File: src/rtl/vga_timing_gen.sv
// rtl/vga_timing_gen.sv - 640x480 raster timing: counters, syncs, blank, line/frame strobes
module vga_timing_gen #(
    parameter int H_ACTIVE = 640,
    parameter int H_FP     = 16,
    parameter int H_SYNC   = 96,
    parameter int H_BP     = 48,
    parameter int V_ACTIVE = 480,
    parameter int V_FP     = 10,
    parameter int V_SYNC   = 2,
    parameter int V_BP     = 33,
    parameter bit SYNC_POL = 1'b0,
    parameter int CLK_DIV  = 1
) (
    input  logic        vga_clk,
    input  logic        reset_n,
    output logic        pix_en,
    output logic [9:0]  DrawX,
    output logic [9:0]  DrawY,
    output logic        blank,
    output logic        hs,
    output logic        vs,
    output logic        line_start,
    output logic        vblank_tick,
    output logic [15:0] frame_count
);
    localparam int H_TOTAL = H_ACTIVE + H_FP + H_SYNC + H_BP;
    localparam int V_TOTAL = V_ACTIVE + V_FP + V_SYNC + V_BP;
    localparam int DIV_W   = (CLK_DIV > 1) ? $clog2(CLK_DIV) : 1;

    localparam logic [DIV_W-1:0] DIV_LAST = DIV_W'(CLK_DIV - 1);
    localparam logic [9:0]  H_LAST    = 10'(H_TOTAL - 1);
    localparam logic [9:0]  V_LAST    = 10'(V_TOTAL - 1);
    localparam logic [9:0]  V_ACT_END = 10'(V_ACTIVE - 1);
    // Decode bounds are 11 bits so a 1024-wide total still compares correctly.
    localparam logic [10:0] H_ACT     = 11'(H_ACTIVE);
    localparam logic [10:0] HS_START  = 11'(H_ACTIVE + H_FP);
    localparam logic [10:0] HS_END    = 11'(H_ACTIVE + H_FP + H_SYNC);
    localparam logic [10:0] V_ACT     = 11'(V_ACTIVE);
    localparam logic [10:0] VS_START  = 11'(V_ACTIVE + V_FP);
    localparam logic [10:0] VS_END    = 11'(V_ACTIVE + V_FP + V_SYNC);

    logic [DIV_W-1:0] div_q;
    logic [DIV_W-1:0] div_d;
    logic [9:0]       x_d;
    logic [9:0]       y_d;
    logic             h_wrap;
    logic             in_hs;
    logic             in_vs;
    logic             in_vis;

    assign h_wrap = pix_en && (DrawX == H_LAST);

    always_comb begin
        div_d = (div_q == DIV_LAST) ? '0 : div_q + 1'b1;
        x_d   = DrawX;
        y_d   = DrawY;
        if (pix_en) begin
            if (DrawX == H_LAST) begin
                x_d = '0;
                y_d = (DrawY == V_LAST) ? 10'd0 : DrawY + 10'd1;
            end else begin
                x_d = DrawX + 10'd1;
            end
        end
    end

    // Syncs and blank are decoded from the next counter values so they line up with DrawX/DrawY.
    always_comb begin
        in_hs  = ({1'b0, x_d} >= HS_START) && ({1'b0, x_d} < HS_END);
        in_vs  = ({1'b0, y_d} >= VS_START) && ({1'b0, y_d} < VS_END);
        in_vis = ({1'b0, x_d} < H_ACT) && ({1'b0, y_d} < V_ACT);
    end

    always_ff @(posedge vga_clk) begin
        if (!reset_n) begin
            div_q       <= '0;
            pix_en      <= 1'b0;
            DrawX       <= '0;
            DrawY       <= '0;
            blank       <= 1'b1;
            hs          <= ~SYNC_POL;
            vs          <= ~SYNC_POL;
            line_start  <= 1'b0;
            vblank_tick <= 1'b0;
            frame_count <= '0;
        end else begin
            div_q       <= div_d;
            pix_en      <= (div_d == DIV_LAST);
            DrawX       <= x_d;
            DrawY       <= y_d;
            blank       <= in_vis;
            hs          <= in_hs ? SYNC_POL : ~SYNC_POL;
            vs          <= in_vs ? SYNC_POL : ~SYNC_POL;
            line_start  <= h_wrap;
            vblank_tick <= h_wrap && (DrawY == V_ACT_END);
            if (vblank_tick) begin
                frame_count <= frame_count + 16'd1;
            end
        end
    end
endmodule

File: config.mk
export PLATFORM = ihp-sg13g2
export DESIGN_NAME = vga_timing_gen
export DESIGN_NICKNAME = d
export VERILOG_FILES = /design/src/rtl/vga_timing_gen.sv
export SDC_FILE = /design/constraint.sdc
export NUM_CORES = 1
export LEC_CHECK = 0
export ABC_AREA = 1
export BUFFER_PORTS_ARGS = -buffer_cell sg13g2_buf_4
export CORE_MARGIN = 20
export CORE_UTILIZATION = 55
export CTS_CLUSTER_SIZE = 8
export DETAILED_ROUTE_END_ITERATION = 10
export PLACE_DENSITY_LB_ADDON = 0.08
export SLEW_MARGIN = 40
export SYNTH_ARGS = -nofsm -noshare
export SYNTH_HDL_FRONTEND = slang
export SYNTH_SLANG_ARGS = --single-unit
File: constraint.sdc
create_clock -name vga_clk -period 1.7 [get_ports vga_clk]
set_clock_uncertainty 0.2 [all_clocks]
set_input_delay 0.17 -clock vga_clk [delete_from_list [all_inputs] [get_ports vga_clk]]
set_output_delay 0.17 -clock vga_clk [all_outputs]
set_load 0.02 [all_outputs]
==> results of run 1 <==
synthesized netlist by cell type, drive strengths merged:
| cell type | n |
|---|---|
| tiehi | 1 |
| a22oi | 1 |
| a21oi | 6 |
| nand2 | 37 |
| xor2 | 1 |
| xnor2 | 4 |
| nor2b | 4 |
| nand2b | 7 |
| or3 | 1 |
| o21ai | 5 |
| nand4 | 5 |
| nor3 | 33 |
| and2 | 5 |
| nor4 | 3 |
| and3 | 2 |
| dfrbpq | 42 |
| buf | 4 |
| nand3 | 16 |
| inv | 35 |
| nor2 | 42 |
sequential cells by signal, indices dropped and copies added (netlist names):
register	flops
DrawX	10
hs	1
frame_count	16
DrawY	10
vblank_tick	1
pix_en	1
blank	1
vs	1
line_start	1
area by class of cell:
cell class,instances,area [um2],area share [%]
clock buffers,9,130.6,2.559
clock inverters,6,32.66,0.6397
inverters,35,203.2,3.980
multi-input cells,172,1580,30.95
flip-flops and latches,42,2065,40.44
tie cells,42,304.8,5.970
repair buffers,64,789.3,15.46
cells by family after synthesis:
group                  synth area share (%)
AND/OR/NAND/NOR                       35.72
XOR/XNOR                              1.875
flip-flops                            53.17
other                                0.1875
AO/OA/AOI/OAI                         2.859
buffers and inverters                 6.189
what timing repair did:
| item | 4_1_cts | 5_1_grt |
|---|---|---|
| gates resized for setup | 0 | 6 |
| endpoints found under the setup margin | 0 | 6 |
| hold buffers | 1 | 0 |
| endpoints found under the hold margin | 6 | 0 |
| setup buffers | 0 | 3 |
worst max path at each step:
stage / end
floorplan: vs
global placement: vs
detailed placement: frame_count[15]
CTS: frame_count[15]
global route: frame_count[15]
finish: blank
stage by stage:
| stage | TNS (ns) | utilization (%) | setup slack (ns) | hold slack [ns] | power, mW |
|---|---|---|---|---|---|
| 5_1_grt | -0.01510 | 77.01 | -0.01007 | 0.1355 | 1.854 |
| 4_1_cts | 0 | 76.35 | 0.08814 | 0.1154 | 1.810 |
| 2_1_floorplan | 0 | - | 0.1064 | 0.002230 | 1.370 |
| 3_3_place_gp | 0 | 73.65 | 0.1289 | 0.09159 | 1.386 |
| 3_5_place_dp | 0 | 73.65 | 0.1065 | 0.1018 | 1.386 |
| 6_report | 0 | 77.01 | 0.1100 | 0.1119 | 1.796 |
power by group:
part           internal [mW]  total [mW]  switching [mW]
sequential              1.33        1.33         0.00397
combinational         0.0116      0.0413          0.0296
clock                  0.205       0.422           0.217
routing by layer:
metal,global-route usage [%],routed length (um)
Metal5,0,0
Metal3,9.573,2851
Metal2,16.99,3919
Metal4,0,115
worst max-delay path: cells and delay by family (launching register included):
family	cells	cell delay, ns
and+or+nand+nor	11	1.05
DFF	1	0.21
==> flow_results.xml, run 1 <==
<?xml version="1.0" encoding="UTF-8"?>
<metrics>
  <group name="critical_path">
    <metric name="worstRegToRegCells" unit="">11</metric>
    <metric name="timing.critical_path.to_type" unit="">flop</metric>
    <metric name="cp_cell_sequence" unit="">nand2_2, nor2_2, nand3_1, nor3_2, nand3_1, nand2b_1, nand2_1, nor2_2, nor2_2, nand2_2, nand2_2</metric>
    <metric name="critical_path.startpoint_type" unit="">flop</metric>
    <metric name="critPathKind" unit="">reg -&gt; reg</metric>
    <metric name="worst_setup_sp" unit="">DrawX[1]</metric>
    <metric name="r2r-end" unit="">blank</metric>
    <metric name="arrival" unit="ns">1.50</metric>
    <metric name="cp_max_fo" unit="">5</metric>
    <metric name="critical-path-max-stage-delay" unit="ns">0.21</metric>
    <metric name="r2r_setup_slack" unit="ns">0.11</metric>
    <metric name="critical-path-slowest-cell" unit="">sg13g2_dfrbpq_2</metric>
    <metric name="worstPathRequired" unit="ns">1.61</metric>
    <metric name="startpoint_of_the_most_critical_register_to_register_path" unit="">DrawX[1]</metric>
  </group>
  <group name="clocking">
    <metric name="clk_pin_slew" unit="ns">0.05</metric>
    <metric name="root_buffer" unit="">sg13g2_buf_4</metric>
    <metric name="tritoncts.num_buffers" unit="">9</metric>
    <metric name="clkSinkCount" unit="">42</metric>
    <metric name="clock_tree.htree_level_count" unit="">3</metric>
    <metric name="tritoncts" unit="">built</metric>
    <metric name="clock_path_buffers" unit="">2</metric>
    <metric name="worst_skew_pair.late_latency" unit="ns">0.22</metric>
  </group>
  <group name="yosys">
    <metric name="main_area_contributors_after_synthesis" unit="">sg13g2_dfrbpq_1 53%, sg13g2_nor2_1 6.8%, sg13g2_nor3_1 6.3%, sg13g2_nand2_1 5.4%, sg13g2_inv_1 4.5%</metric>
    <metric name="ff_latch_count_synth" unit="">42</metric>
    <metric name="syn-mean-instance-area" unit="um2">15.24</metric>
    <metric name="seq_area_frac_synth" unit="%">53.17</metric>
    <metric name="synth_area" unit="mm2">0.003870</metric>
    <metric name="postSynthCellCount" unit="">254</metric>
    <metric name="ys.warnings.count" unit="">1</metric>
    <metric name="yosys.area.top_type_share" unit="%">53.17</metric>
    <metric name="yosysTopAreaCell" unit="">sg13g2_dfrbpq_1</metric>
    <metric name="count_of_cell_types_in_the_netlist" unit="">26</metric>
  </group>
  <group name="floorplanning">
    <metric name="design.die.area" unit="mm2">0.01535</metric>
    <metric name="core-area" unit="mm2">0.006630</metric>
    <metric name="die_width" unit="um">123.9</metric>
    <metric name="row_count" unit="">21</metric>
    <metric name="die_height" unit="um">123.9</metric>
    <metric name="start_util" unit="%">58.37</metric>
    <metric name="design.portCount" unit="">44</metric>
    <metric name="tapcell.inserted" unit="">0</metric>
  </group>
  <group name="layout">
    <metric name="num_antenna_cells" unit="">0</metric>
    <metric name="layout.cells.most_common" unit="">sg13g2_buf_4</metric>
    <metric name="mostFrequentLayoutCells" unit="">52 x sg13g2_buf_4, 42 x sg13g2_tiehi, 38 x sg13g2_dfrbpq_1, 38 x sg13g2_inv_1, 36 x sg13g2_nor2_1</metric>
    <metric name="finalNonFillerCells" unit="">370</metric>
    <metric name="area_growth" unit="%">31.93</metric>
    <metric name="nNetsFinal" unit="">368</metric>
    <metric name="fillerInstances" unit="">302</metric>
    <metric name="final_area" unit="mm2">0.005106</metric>
    <metric name="drive_gt1_share" unit="%">22.43</metric>
  </group>
  <group name="sta">
    <metric name="timing_hold_violations_final" unit="">0</metric>
    <metric name="max_slew.worst_pin.slew" unit="ns">0.1853</metric>
    <metric name="finalWorstPathRequiredPeriod" unit="ns">1.590</metric>
    <metric name="fanout_violations" unit="">0</metric>
    <metric name="max_slew_headroom" unit="%">92.61</metric>
    <metric name="period_share" unit="%">93.53</metric>
    <metric name="setup_viol" unit="">0</metric>
    <metric name="report.final.slew_viol_count" unit="">0</metric>
    <metric name="fmax" unit="MHz">628.9</metric>
  </group>
  <group name="global_route">
    <metric name="grt_util_all_layers" unit="%">6.402</metric>
    <metric name="grt_start_max_net_pins" unit="">9</metric>
    <metric name="first_pass_grt_wire_length" unit="um">11200</metric>
    <metric name="vias_in_the_first_global_route" unit="">1861</metric>
    <metric name="global_route.overflow_total" unit="">0</metric>
    <metric name="antenna_found_initial" unit="">0</metric>
  </group>
  <group name="drt">
    <metric name="vias_per_cell" unit="">4.995</metric>
    <metric name="vias" unit="">1848</metric>
    <metric name="drc_errors" unit="">0</metric>
    <metric name="post_drt_wl_per_cell" unit="um">18.61</metric>
    <metric name="firstDrtPassIters" unit="">4</metric>
    <metric name="dr.first_iter.drc_count" unit="">70</metric>
    <metric name="drtAntennaViolNets" unit="">0</metric>
    <metric name="postRouteWirelength" unit="um">6886</metric>
  </group>
  <group name="power_and_ir_drop">
    <metric name="worst_supply_voltage_drop_on_vdd" unit="mV">4.577</metric>
    <metric name="power.static_leakage" unit="nW">122.2</metric>
    <metric name="power.density_cell_area" unit="mW/mm2">351.8</metric>
  </group>
  <group name="hold_path">
    <metric name="worst_hold_path.endpoint" unit="">frame_count[13]</metric>
    <metric name="hold_start" unit="">frame_count[13]</metric>
    <metric name="hold_path_depth" unit="">2</metric>
    <metric name="path_class_of_the_lowest_slack_min_delay_path" unit="">reg -&gt; reg</metric>
  </group>
  <group name="run">
    <metric name="maximum_capacitance_violations" unit="">0</metric>
  </group>
  <group name="placement">
    <metric name="post-place-cells" unit="">351</metric>
    <metric name="dp_hpwl" unit="um">5566</metric>
    <metric name="routabilityCongestion" unit="">0.4984</metric>
    <metric name="buffer_ports.inserted" unit="">43</metric>
    <metric name="placed_area" unit="mm2">0.004883</metric>
  </group>
  <group name="outcome">
    <metric name="run_status" unit="">finished, final reports clean</metric>
  </group>
</metrics>
No activity file was read; power rests on OpenSTA's default activity.
==> inputs of run 2 (changes only) <==
--- a/config.mk
+++ b/config.mk
@@ -8,10 +8,11 @@
 export ABC_AREA = 1
 export BUFFER_PORTS_ARGS = -buffer_cell sg13g2_buf_4
 export CORE_MARGIN = 20
-export CORE_UTILIZATION = 55
+export CORE_UTILIZATION = 57
+export CTS_BUF_LIST = sg13g2_buf_8
 export CTS_CLUSTER_SIZE = 8
 export DETAILED_ROUTE_END_ITERATION = 10
-export PLACE_DENSITY_LB_ADDON = 0.08
+export PLACE_DENSITY = 0.82
 export SLEW_MARGIN = 40
 export SYNTH_ARGS = -nofsm -noshare
 export SYNTH_HDL_FRONTEND = slang
==> run 2 against run 1 <==
  * Final cell count grew 1.4%
  * Core utilization grew 3.0 points
  * Critical path depth is 1 higher
  * Die area fell by 2.4%
  * Worst setup slack worse by 0.018 ns
  * Largest cell class unchanged
  * Combinational power barely moved
  * First-iteration DRC count grew 10%
  * Sequential power about the same
  * Power is 13% higher
  * Flip-flop and latch count unchanged
  * Wire length increased by 7.0%
==> flow_results.xml, run 2 (synthesis results as in run 1) <==
<?xml version="1.0" encoding="UTF-8"?>
<metrics>
  <group name="sta">
    <metric name="fanout_violations" unit="">0</metric>
    <metric name="finalWorstPathRequiredPeriod" unit="ns">1.608</metric>
    <metric name="tns" unit="ns">0</metric>
    <metric name="max_slew_headroom" unit="%">91.35</metric>
    <metric name="rsz_0062_raised_after_global_routing" unit="">true</metric>
    <metric name="timing_hold_violations_final" unit="">0</metric>
    <metric name="report.final.slew_viol_count" unit="">0</metric>
    <metric name="period_share" unit="%">94.59</metric>
    <metric name="setup_viol" unit="">0</metric>
    <metric name="max_slew.worst_pin.slew" unit="ns">0.2170</metric>
    <metric name="fmax" unit="MHz">621.9</metric>
  </group>
  <group name="critical_path">
    <metric name="cp_cell_sequence" unit="">buf_1, nand3_1, nor2_1, nor2b_1, nand2_1, nand2_1, nand3_1, nand2b_1, nor2_1, nand2_2, nand2_2, nand2_2</metric>
    <metric name="timing.critical_path.to_type" unit="">flop</metric>
    <metric name="cp_max_fo" unit="">4</metric>
    <metric name="critical-path-slowest-cell" unit="">sg13g2_nor2b_1</metric>
    <metric name="critical_path_cell_count" unit="">12</metric>
    <metric name="critPathKind" unit="">reg -&gt; reg</metric>
    <metric name="worstRegToRegCells" unit="">12</metric>
    <metric name="crit_path_frequent_cell" unit="">sg13g2_nand2_2</metric>
    <metric name="worstPathRequired" unit="ns">1.55</metric>
    <metric name="cp_top_family" unit="">simple AND/OR/NAND/NOR gates</metric>
    <metric name="arrival" unit="ns">1.46</metric>
    <metric name="critical_path.startpoint_type" unit="">flop</metric>
    <metric name="cp.buffers_inverters" unit="">1</metric>
    <metric name="critical-path-max-stage-delay" unit="ns">0.22</metric>
  </group>
  <group name="layout">
    <metric name="mostFrequentLayoutCells" unit="">43 x sg13g2_buf_4, 42 x sg13g2_tiehi, 40 x sg13g2_dfrbpq_1</metric>
    <metric name="register_name_with_the_most_flops" unit="">frame_count</metric>
    <metric name="area_growth" unit="%">34.74</metric>
    <metric name="num_antenna_cells" unit="">0</metric>
    <metric name="fillerInstances" unit="">286</metric>
    <metric name="registers_with_the_most_flip_flops" unit="">frame_count: 16 flops, DrawX: 10 flops, DrawY: 10 flops</metric>
    <metric name="layout.cells.most_common" unit="">sg13g2_buf_4</metric>
    <metric name="largest_register_ff_count" unit="">16</metric>
    <metric name="drive_gt1_share" unit="%">21.33</metric>
    <metric name="nNetsFinal" unit="">373</metric>
  </group>
  <group name="global_route">
    <metric name="grt_start_max_net_pins" unit="">9</metric>
    <metric name="antenna_found_initial" unit="">0</metric>
    <metric name="vias_in_the_first_global_route" unit="">1933</metric>
    <metric name="global_route.overflow_total" unit="">0</metric>
    <metric name="grt_util_all_layers" unit="%">6.797</metric>
    <metric name="first_pass_grt_wire_length" unit="um">11780</metric>
  </group>
  <group name="drt">
    <metric name="metal2_length" unit="um">4305</metric>
    <metric name="drc_errors" unit="">0</metric>
    <metric name="detailroute.wirelength.metal4" unit="um">270</metric>
    <metric name="dr.first_iter.drc_count" unit="">77</metric>
    <metric name="postRouteWirelength" unit="um">7371</metric>
    <metric name="vias_per_cell" unit="">5.192</metric>
    <metric name="drtAntennaViolNets" unit="">0</metric>
    <metric name="firstDrtPassIters" unit="">4</metric>
    <metric name="post_drt_wl_per_cell" unit="um">19.66</metric>
    <metric name="wl_metal3" unit="um">2795</metric>
    <metric name="vias" unit="">1947</metric>
  </group>
  <group name="clocking">
    <metric name="clkSinkCount" unit="">42</metric>
    <metric name="worst_skew_pair.late_latency" unit="ns">0.17</metric>
    <metric name="clock_tree.htree_level_count" unit="">3</metric>
    <metric name="root_buffer" unit="">sg13g2_buf_8</metric>
    <metric name="clock_path_buffers" unit="">2</metric>
    <metric name="clk_pin_slew" unit="ns">0.03</metric>
    <metric name="tritoncts" unit="">built</metric>
    <metric name="tritoncts.num_buffers" unit="">9</metric>
  </group>
  <group name="power_and_ir_drop">
    <metric name="power.static_leakage" unit="nW">112.3</metric>
    <metric name="worst_supply_voltage_drop_on_vdd" unit="mV">6.947</metric>
    <metric name="total_power" unit="mW">2.037</metric>
    <metric name="power.density_cell_area" unit="mW/mm2">390.6</metric>
  </group>
  <group name="floorplanning">
    <metric name="die_height" unit="um">122.4</metric>
    <metric name="core-area" unit="mm2">0.006516</metric>
    <metric name="row_count" unit="">21</metric>
    <metric name="design.die.area" unit="mm2">0.01498</metric>
    <metric name="start_util" unit="%">59.40</metric>
    <metric name="tapcell.inserted" unit="">0</metric>
    <metric name="design.portCount" unit="">44</metric>
    <metric name="die_width" unit="um">122.4</metric>
  </group>
  <group name="placement">
    <metric name="buffer_ports.inserted" unit="">43</metric>
    <metric name="dp_hpwl" unit="um">5651</metric>
    <metric name="routabilityCongestion" unit="">0.5033</metric>
  </group>
  <group name="run">
    <metric name="maximum_capacitance_violations" unit="">0</metric>
  </group>
  <group name="outcome">
    <metric name="run_status" unit="">finished, final reports clean</metric>
  </group>
  <group name="hold_path">
    <metric name="path_class_of_the_lowest_slack_min_delay_path" unit="">reg -&gt; reg</metric>
    <metric name="hold_path_depth" unit="">2</metric>
  </group>
</metrics>
## run 2: layout make-up
class,instances,area (um2),share of cell area (%)
Timing Repair Buffer,69,823.7,15.80
Sequential cell,42,2061,39.53
Tie cell,42,304.8,5.846
Multi-Input combinational cell,172,1577,30.24
Clock inverter,6,32.66,0.6263
Clock buffer,9,212.3,4.071
Inverter,35,203.2,3.897
## run 2: worst min-delay path: cells and delay by family (launching register included)
family             cells  cell delay [ns]
and+or+nand+nor        1             0.03
DFF                    1             0.19
AOI/OAI and AO/OA      1             0.05
## run 2: power breakdown
| part | switching, mW | internal [mW] | total [mW] |
|---|---|---|---|
| logic | 0.0299 | 0.0116 | 0.0416 |
| registers | 0.00401 | 1.33 | 1.34 |
| clock network | 0.258 | 0.399 | 0.658 |
| total | 0.292 | 1.74 | 2.04 |
## run 2: final timing paths
kind,to,slack [ns],start
worst max-delay path,blank,0.09,DrawX[3]
worst max register to register,blank,0.09,DrawX[3]
worst min register to register,frame_count[13],0.11,frame_count[13]
worst min-delay path,frame_count[13],0.11,frame_count[13]
## run 2: per-stage QoR
step / hold slack (ns) / instances / setup WS [ns] / area [um2] / util [%]
floorplan: 0.002230 / 295 / 0.1064 / 4168 / -
global placement: 0.08617 / 348 / 0.1168 / 4857 / 74.55
detailed placement: 0.09805 / 348 / 0.08415 / 4857 / 74.55
CTS: 0.1060 / 364 / 0.05453 / 5118 / 78.56
global route: 0.1161 / 375 / -0.01068 / 5215 / 80.03
finish: 0.1058 / 375 / 0.09201 / 5215 / 80.03
## run 2: layer usage
metal	vias to the layer above	track usage, %	share of wire, %
Metal1	1049	-	-
Metal2	852	19.19	58
Metal3	46	9.310	38
Metal4	0	0	3.7
Metal5	-	0	0
## run 2: what timing repair did
| action | in CTS | in global routing |
|---|---|---|
| hold endpoints to repair | 1 | 0 |
| hold buffers | 1 | 0 |
| endpoints found under the setup margin | 0 | 5 |
| resized for setup | 0 | 5 |
| setup buffers | 0 | 11 |
==> inputs of run 3 (changes only) <==
--- a/config.mk
+++ b/config.mk
@@ -8,11 +8,11 @@
 export ABC_AREA = 1
 export BUFFER_PORTS_ARGS = -buffer_cell sg13g2_buf_4
 export CORE_MARGIN = 20
-export CORE_UTILIZATION = 57
+export CORE_UTILIZATION = 35
 export CTS_BUF_LIST = sg13g2_buf_8
 export CTS_CLUSTER_SIZE = 8
 export DETAILED_ROUTE_END_ITERATION = 10
-export PLACE_DENSITY = 0.82
+export PLACE_DENSITY = 0.54
 export SLEW_MARGIN = 40
 export SYNTH_ARGS = -nofsm -noshare
 export SYNTH_HDL_FRONTEND = slang
==> run 3 against run 2 <==
  * Core utilization fell by 31 points
  * Hold slack is essentially flat
  * Clock-buffer cell count unchanged
  * Non-clock buffer count is 8 higher
  * Critical path type unchanged
  * Largest power group unchanged
==> flow_results.xml, run 3 (synthesis results as in run 1) <==
<?xml version="1.0" encoding="UTF-8"?>
<metrics>
  <group name="clocking">
    <metric name="clkSinkCount" unit="">42</metric>
    <metric name="tritoncts" unit="">built</metric>
    <metric name="tritoncts.num_buffers" unit="">9</metric>
    <metric name="root_buffer" unit="">sg13g2_buf_8</metric>
    <metric name="clock_tree.htree_level_count" unit="">3</metric>
    <metric name="clock_path_buffers" unit="">2</metric>
    <metric name="worst_skew_pair.late_latency" unit="ns">0.17</metric>
    <metric name="clk_pin_slew" unit="ns">0.03</metric>
  </group>
  <group name="critical_path">
    <metric name="r2r_setup_slack" unit="ns">0.15</metric>
    <metric name="arrival" unit="ns">1.40</metric>
    <metric name="timing.critical_path.to_type" unit="">flop</metric>
    <metric name="startpoint_of_the_most_critical_register_to_register_path" unit="">pix_en</metric>
    <metric name="r2r-end" unit="">blank</metric>
    <metric name="cp_cell_sequence" unit="">nand2_2, nor2_2, nand3_1, nor3_2, buf_1, nand2_1, nand2_1, nand3_1, nand2_1, nor2_2, nor2_2, nand2_2, nand2_2</metric>
    <metric name="worst_setup_sp" unit="">pix_en</metric>
    <metric name="critical_path.startpoint_type" unit="">flop</metric>
    <metric name="cp_max_fo" unit="">4</metric>
    <metric name="critical-path-max-stage-delay" unit="ns">0.20</metric>
    <metric name="worstRegToRegCells" unit="">13</metric>
    <metric name="critPathKind" unit="">reg -&gt; reg</metric>
    <metric name="critical-path-slowest-cell" unit="">sg13g2_dfrbpq_1</metric>
    <metric name="worstPathRequired" unit="ns">1.55</metric>
    <metric name="crit_end" unit="">blank</metric>
  </group>
  <group name="power_and_ir_drop">
    <metric name="power.density_cell_area" unit="mW/mm2">388.4</metric>
    <metric name="worst_supply_voltage_drop_on_vdd" unit="mV">4.437</metric>
    <metric name="power.static_leakage" unit="nW">360.4</metric>
  </group>
  <group name="floorplanning">
    <metric name="die_width" unit="um">145.2</metric>
    <metric name="die_height" unit="um">145.2</metric>
    <metric name="row_count" unit="">27</metric>
    <metric name="design.portCount" unit="">44</metric>
    <metric name="core-area" unit="mm2">0.01068</metric>
    <metric name="tapcell.inserted" unit="">0</metric>
    <metric name="start_util" unit="%">36.24</metric>
    <metric name="design.die.area" unit="mm2">0.02107</metric>
  </group>
  <group name="drt">
    <metric name="vias" unit="">1863</metric>
    <metric name="drc_errors" unit="">0</metric>
    <metric name="vias_per_cell" unit="">4.864</metric>
    <metric name="postRouteWirelength" unit="um">7179</metric>
    <metric name="firstDrtPassIters" unit="">4</metric>
    <metric name="post_drt_wl_per_cell" unit="um">18.74</metric>
    <metric name="dr.first_iter.drc_count" unit="">74</metric>
    <metric name="drtAntennaViolNets" unit="">0</metric>
  </group>
  <group name="layout">
    <metric name="mostFrequentLayoutCells" unit="">43 x sg13g2_buf_4, 42 x sg13g2_dfrbpq_1, 42 x sg13g2_tiehi</metric>
    <metric name="area.sequential" unit="mm2">0.002058</metric>
    <metric name="num_antenna_cells" unit="">0</metric>
    <metric name="fin_util" unit="%">49.39</metric>
    <metric name="layout.cells.most_common" unit="">sg13g2_buf_4</metric>
    <metric name="drive_gt1_share" unit="%">20.89</metric>
    <metric name="nNetsFinal" unit="">381</metric>
    <metric name="fillerInstances" unit="">655</metric>
    <metric name="largest_register_ff_count" unit="">16</metric>
    <metric name="area_growth" unit="%">36.29</metric>
    <metric name="registers_with_the_most_flip_flops" unit="">frame_count: 16 flops, DrawX: 10 flops, DrawY: 10 flops</metric>
    <metric name="footprint_of_the_multi_input_gates" unit="mm2">0.001580</metric>
    <metric name="register_name_with_the_most_flops" unit="">frame_count</metric>
  </group>
  <group name="sta">
    <metric name="report.final.slew_viol_count" unit="">0</metric>
    <metric name="rsz_0062_raised_after_global_routing" unit="">true</metric>
    <metric name="timing_hold_violations_final" unit="">0</metric>
    <metric name="hold-worst-slack" unit="ns">0.1056</metric>
    <metric name="finalWorstPathRequiredPeriod" unit="ns">1.551</metric>
    <metric name="setup_viol" unit="">0</metric>
    <metric name="fanout_violations" unit="">0</metric>
    <metric name="period_share" unit="%">91.26</metric>
    <metric name="fmax" unit="MHz">644.5</metric>
    <metric name="max_slew_headroom" unit="%">92.70</metric>
    <metric name="max_slew.worst_pin.slew" unit="ns">0.1831</metric>
  </group>
  <group name="run">
    <metric name="maximum_capacitance_violations" unit="">0</metric>
  </group>
  <group name="global_route">
    <metric name="grt_util_all_layers" unit="%">5.022</metric>
    <metric name="global_route.overflow_total" unit="">0</metric>
    <metric name="first_pass_grt_wire_length" unit="um">11960</metric>
    <metric name="antenna_found_initial" unit="">0</metric>
    <metric name="vias_in_the_first_global_route" unit="">1996</metric>
    <metric name="grt_start_max_net_pins" unit="">9</metric>
  </group>
  <group name="placement">
    <metric name="dp_hpwl" unit="um">5846</metric>
    <metric name="buffer_ports.inserted" unit="">43</metric>
    <metric name="routabilityCongestion" unit="">0.5217</metric>
  </group>
  <group name="hold_path">
    <metric name="path_class_of_the_lowest_slack_min_delay_path" unit="">reg -&gt; reg</metric>
  </group>
  <group name="outcome">
    <metric name="run_status" unit="">finished, final reports clean</metric>
  </group>
</metrics>
[run 3: worst max-delay path, delay by kind of cell, from the launching register on]
| kind | cells | cell delay [ns] |
|---|---|---|
| flip-flops | 1 | 0.20 |
| AND/OR/NAND/NOR | 12 | 0.93 |
| buffers and inverters | 1 | 0.09 |
[run 3: per-stage QoR]
stage / TNS [ns] / area, um2 / cells / setup WS [ns] / total power [mW]
2_1_floorplan: 0 / 4168 / 295 / 0.1064 / 1.370
3_3_place_gp: 0 / 4924 / 357 / 0.1032 / 1.389
3_5_place_dp: 0 / 4924 / 357 / 0.06975 / 1.389
4_1_cts: 0 / 5186 / 373 / 0.05537 / 2.069
5_1_grt: -0.01204 / 5274 / 383 / -0.01059 / 2.120
6_report: 0 / 5274 / 383 / 0.1485 / 2.049
[run 3: area by class of cell]
| cell class | instances | area share, % |
|---|---|---|
| clock inverter | 6 | 0.6192 |
| sequential | 42 | 39.01 |
| clock buffer | 9 | 4.025 |
| timing repair buffer | 77 | 16.75 |
| multi-input combinational | 172 | 29.96 |
| tie | 42 | 5.779 |
| inverter | 35 | 3.853 |
[run 3: timing repair]
| item | CTS | global route |
|---|---|---|
| setup endpoints to repair | 0 | 7 |
| gates resized for setup | 0 | 3 |
| setup buffers | 0 | 10 |
| hold buffers | 1 | 0 |
| endpoints found under the hold margin | 3 | 0 |
[run 3: worst min path at each step]
stage / from / to / slack, ns / cells after the start
final: frame_count[13] / frame_count[13] / 0.11 / 2
after floorplan: reset_n / pix_en / 0.002 / 0
after global routing: frame_count[13] / frame_count[13] / 0.13 / 2
after global placement: reset_n / pix_en / 0.08 / 1
after detailed placement: reset_n / pix_en / 0.08 / 1
after CTS: frame_count[13] / frame_count[13] / 0.11 / 2
[run 3: report_power, final]
| group | internal [mW] | switching [mW] |
|---|---|---|
| Combinational | 0.0131 | 0.0315 |
| Sequential | 1.33 | 0.00214 |
| Clock | 0.400 | 0.270 |
| Total | 1.74 | 0.304 |
[run 3: metal layers]
metal   wire (um)  track usage, %  vias up
Metal1          -               -     1066
Metal2       3736           12.18      779
Metal3       3349           8.343       18
Metal4         92               0        0
Metal5          0               0        -
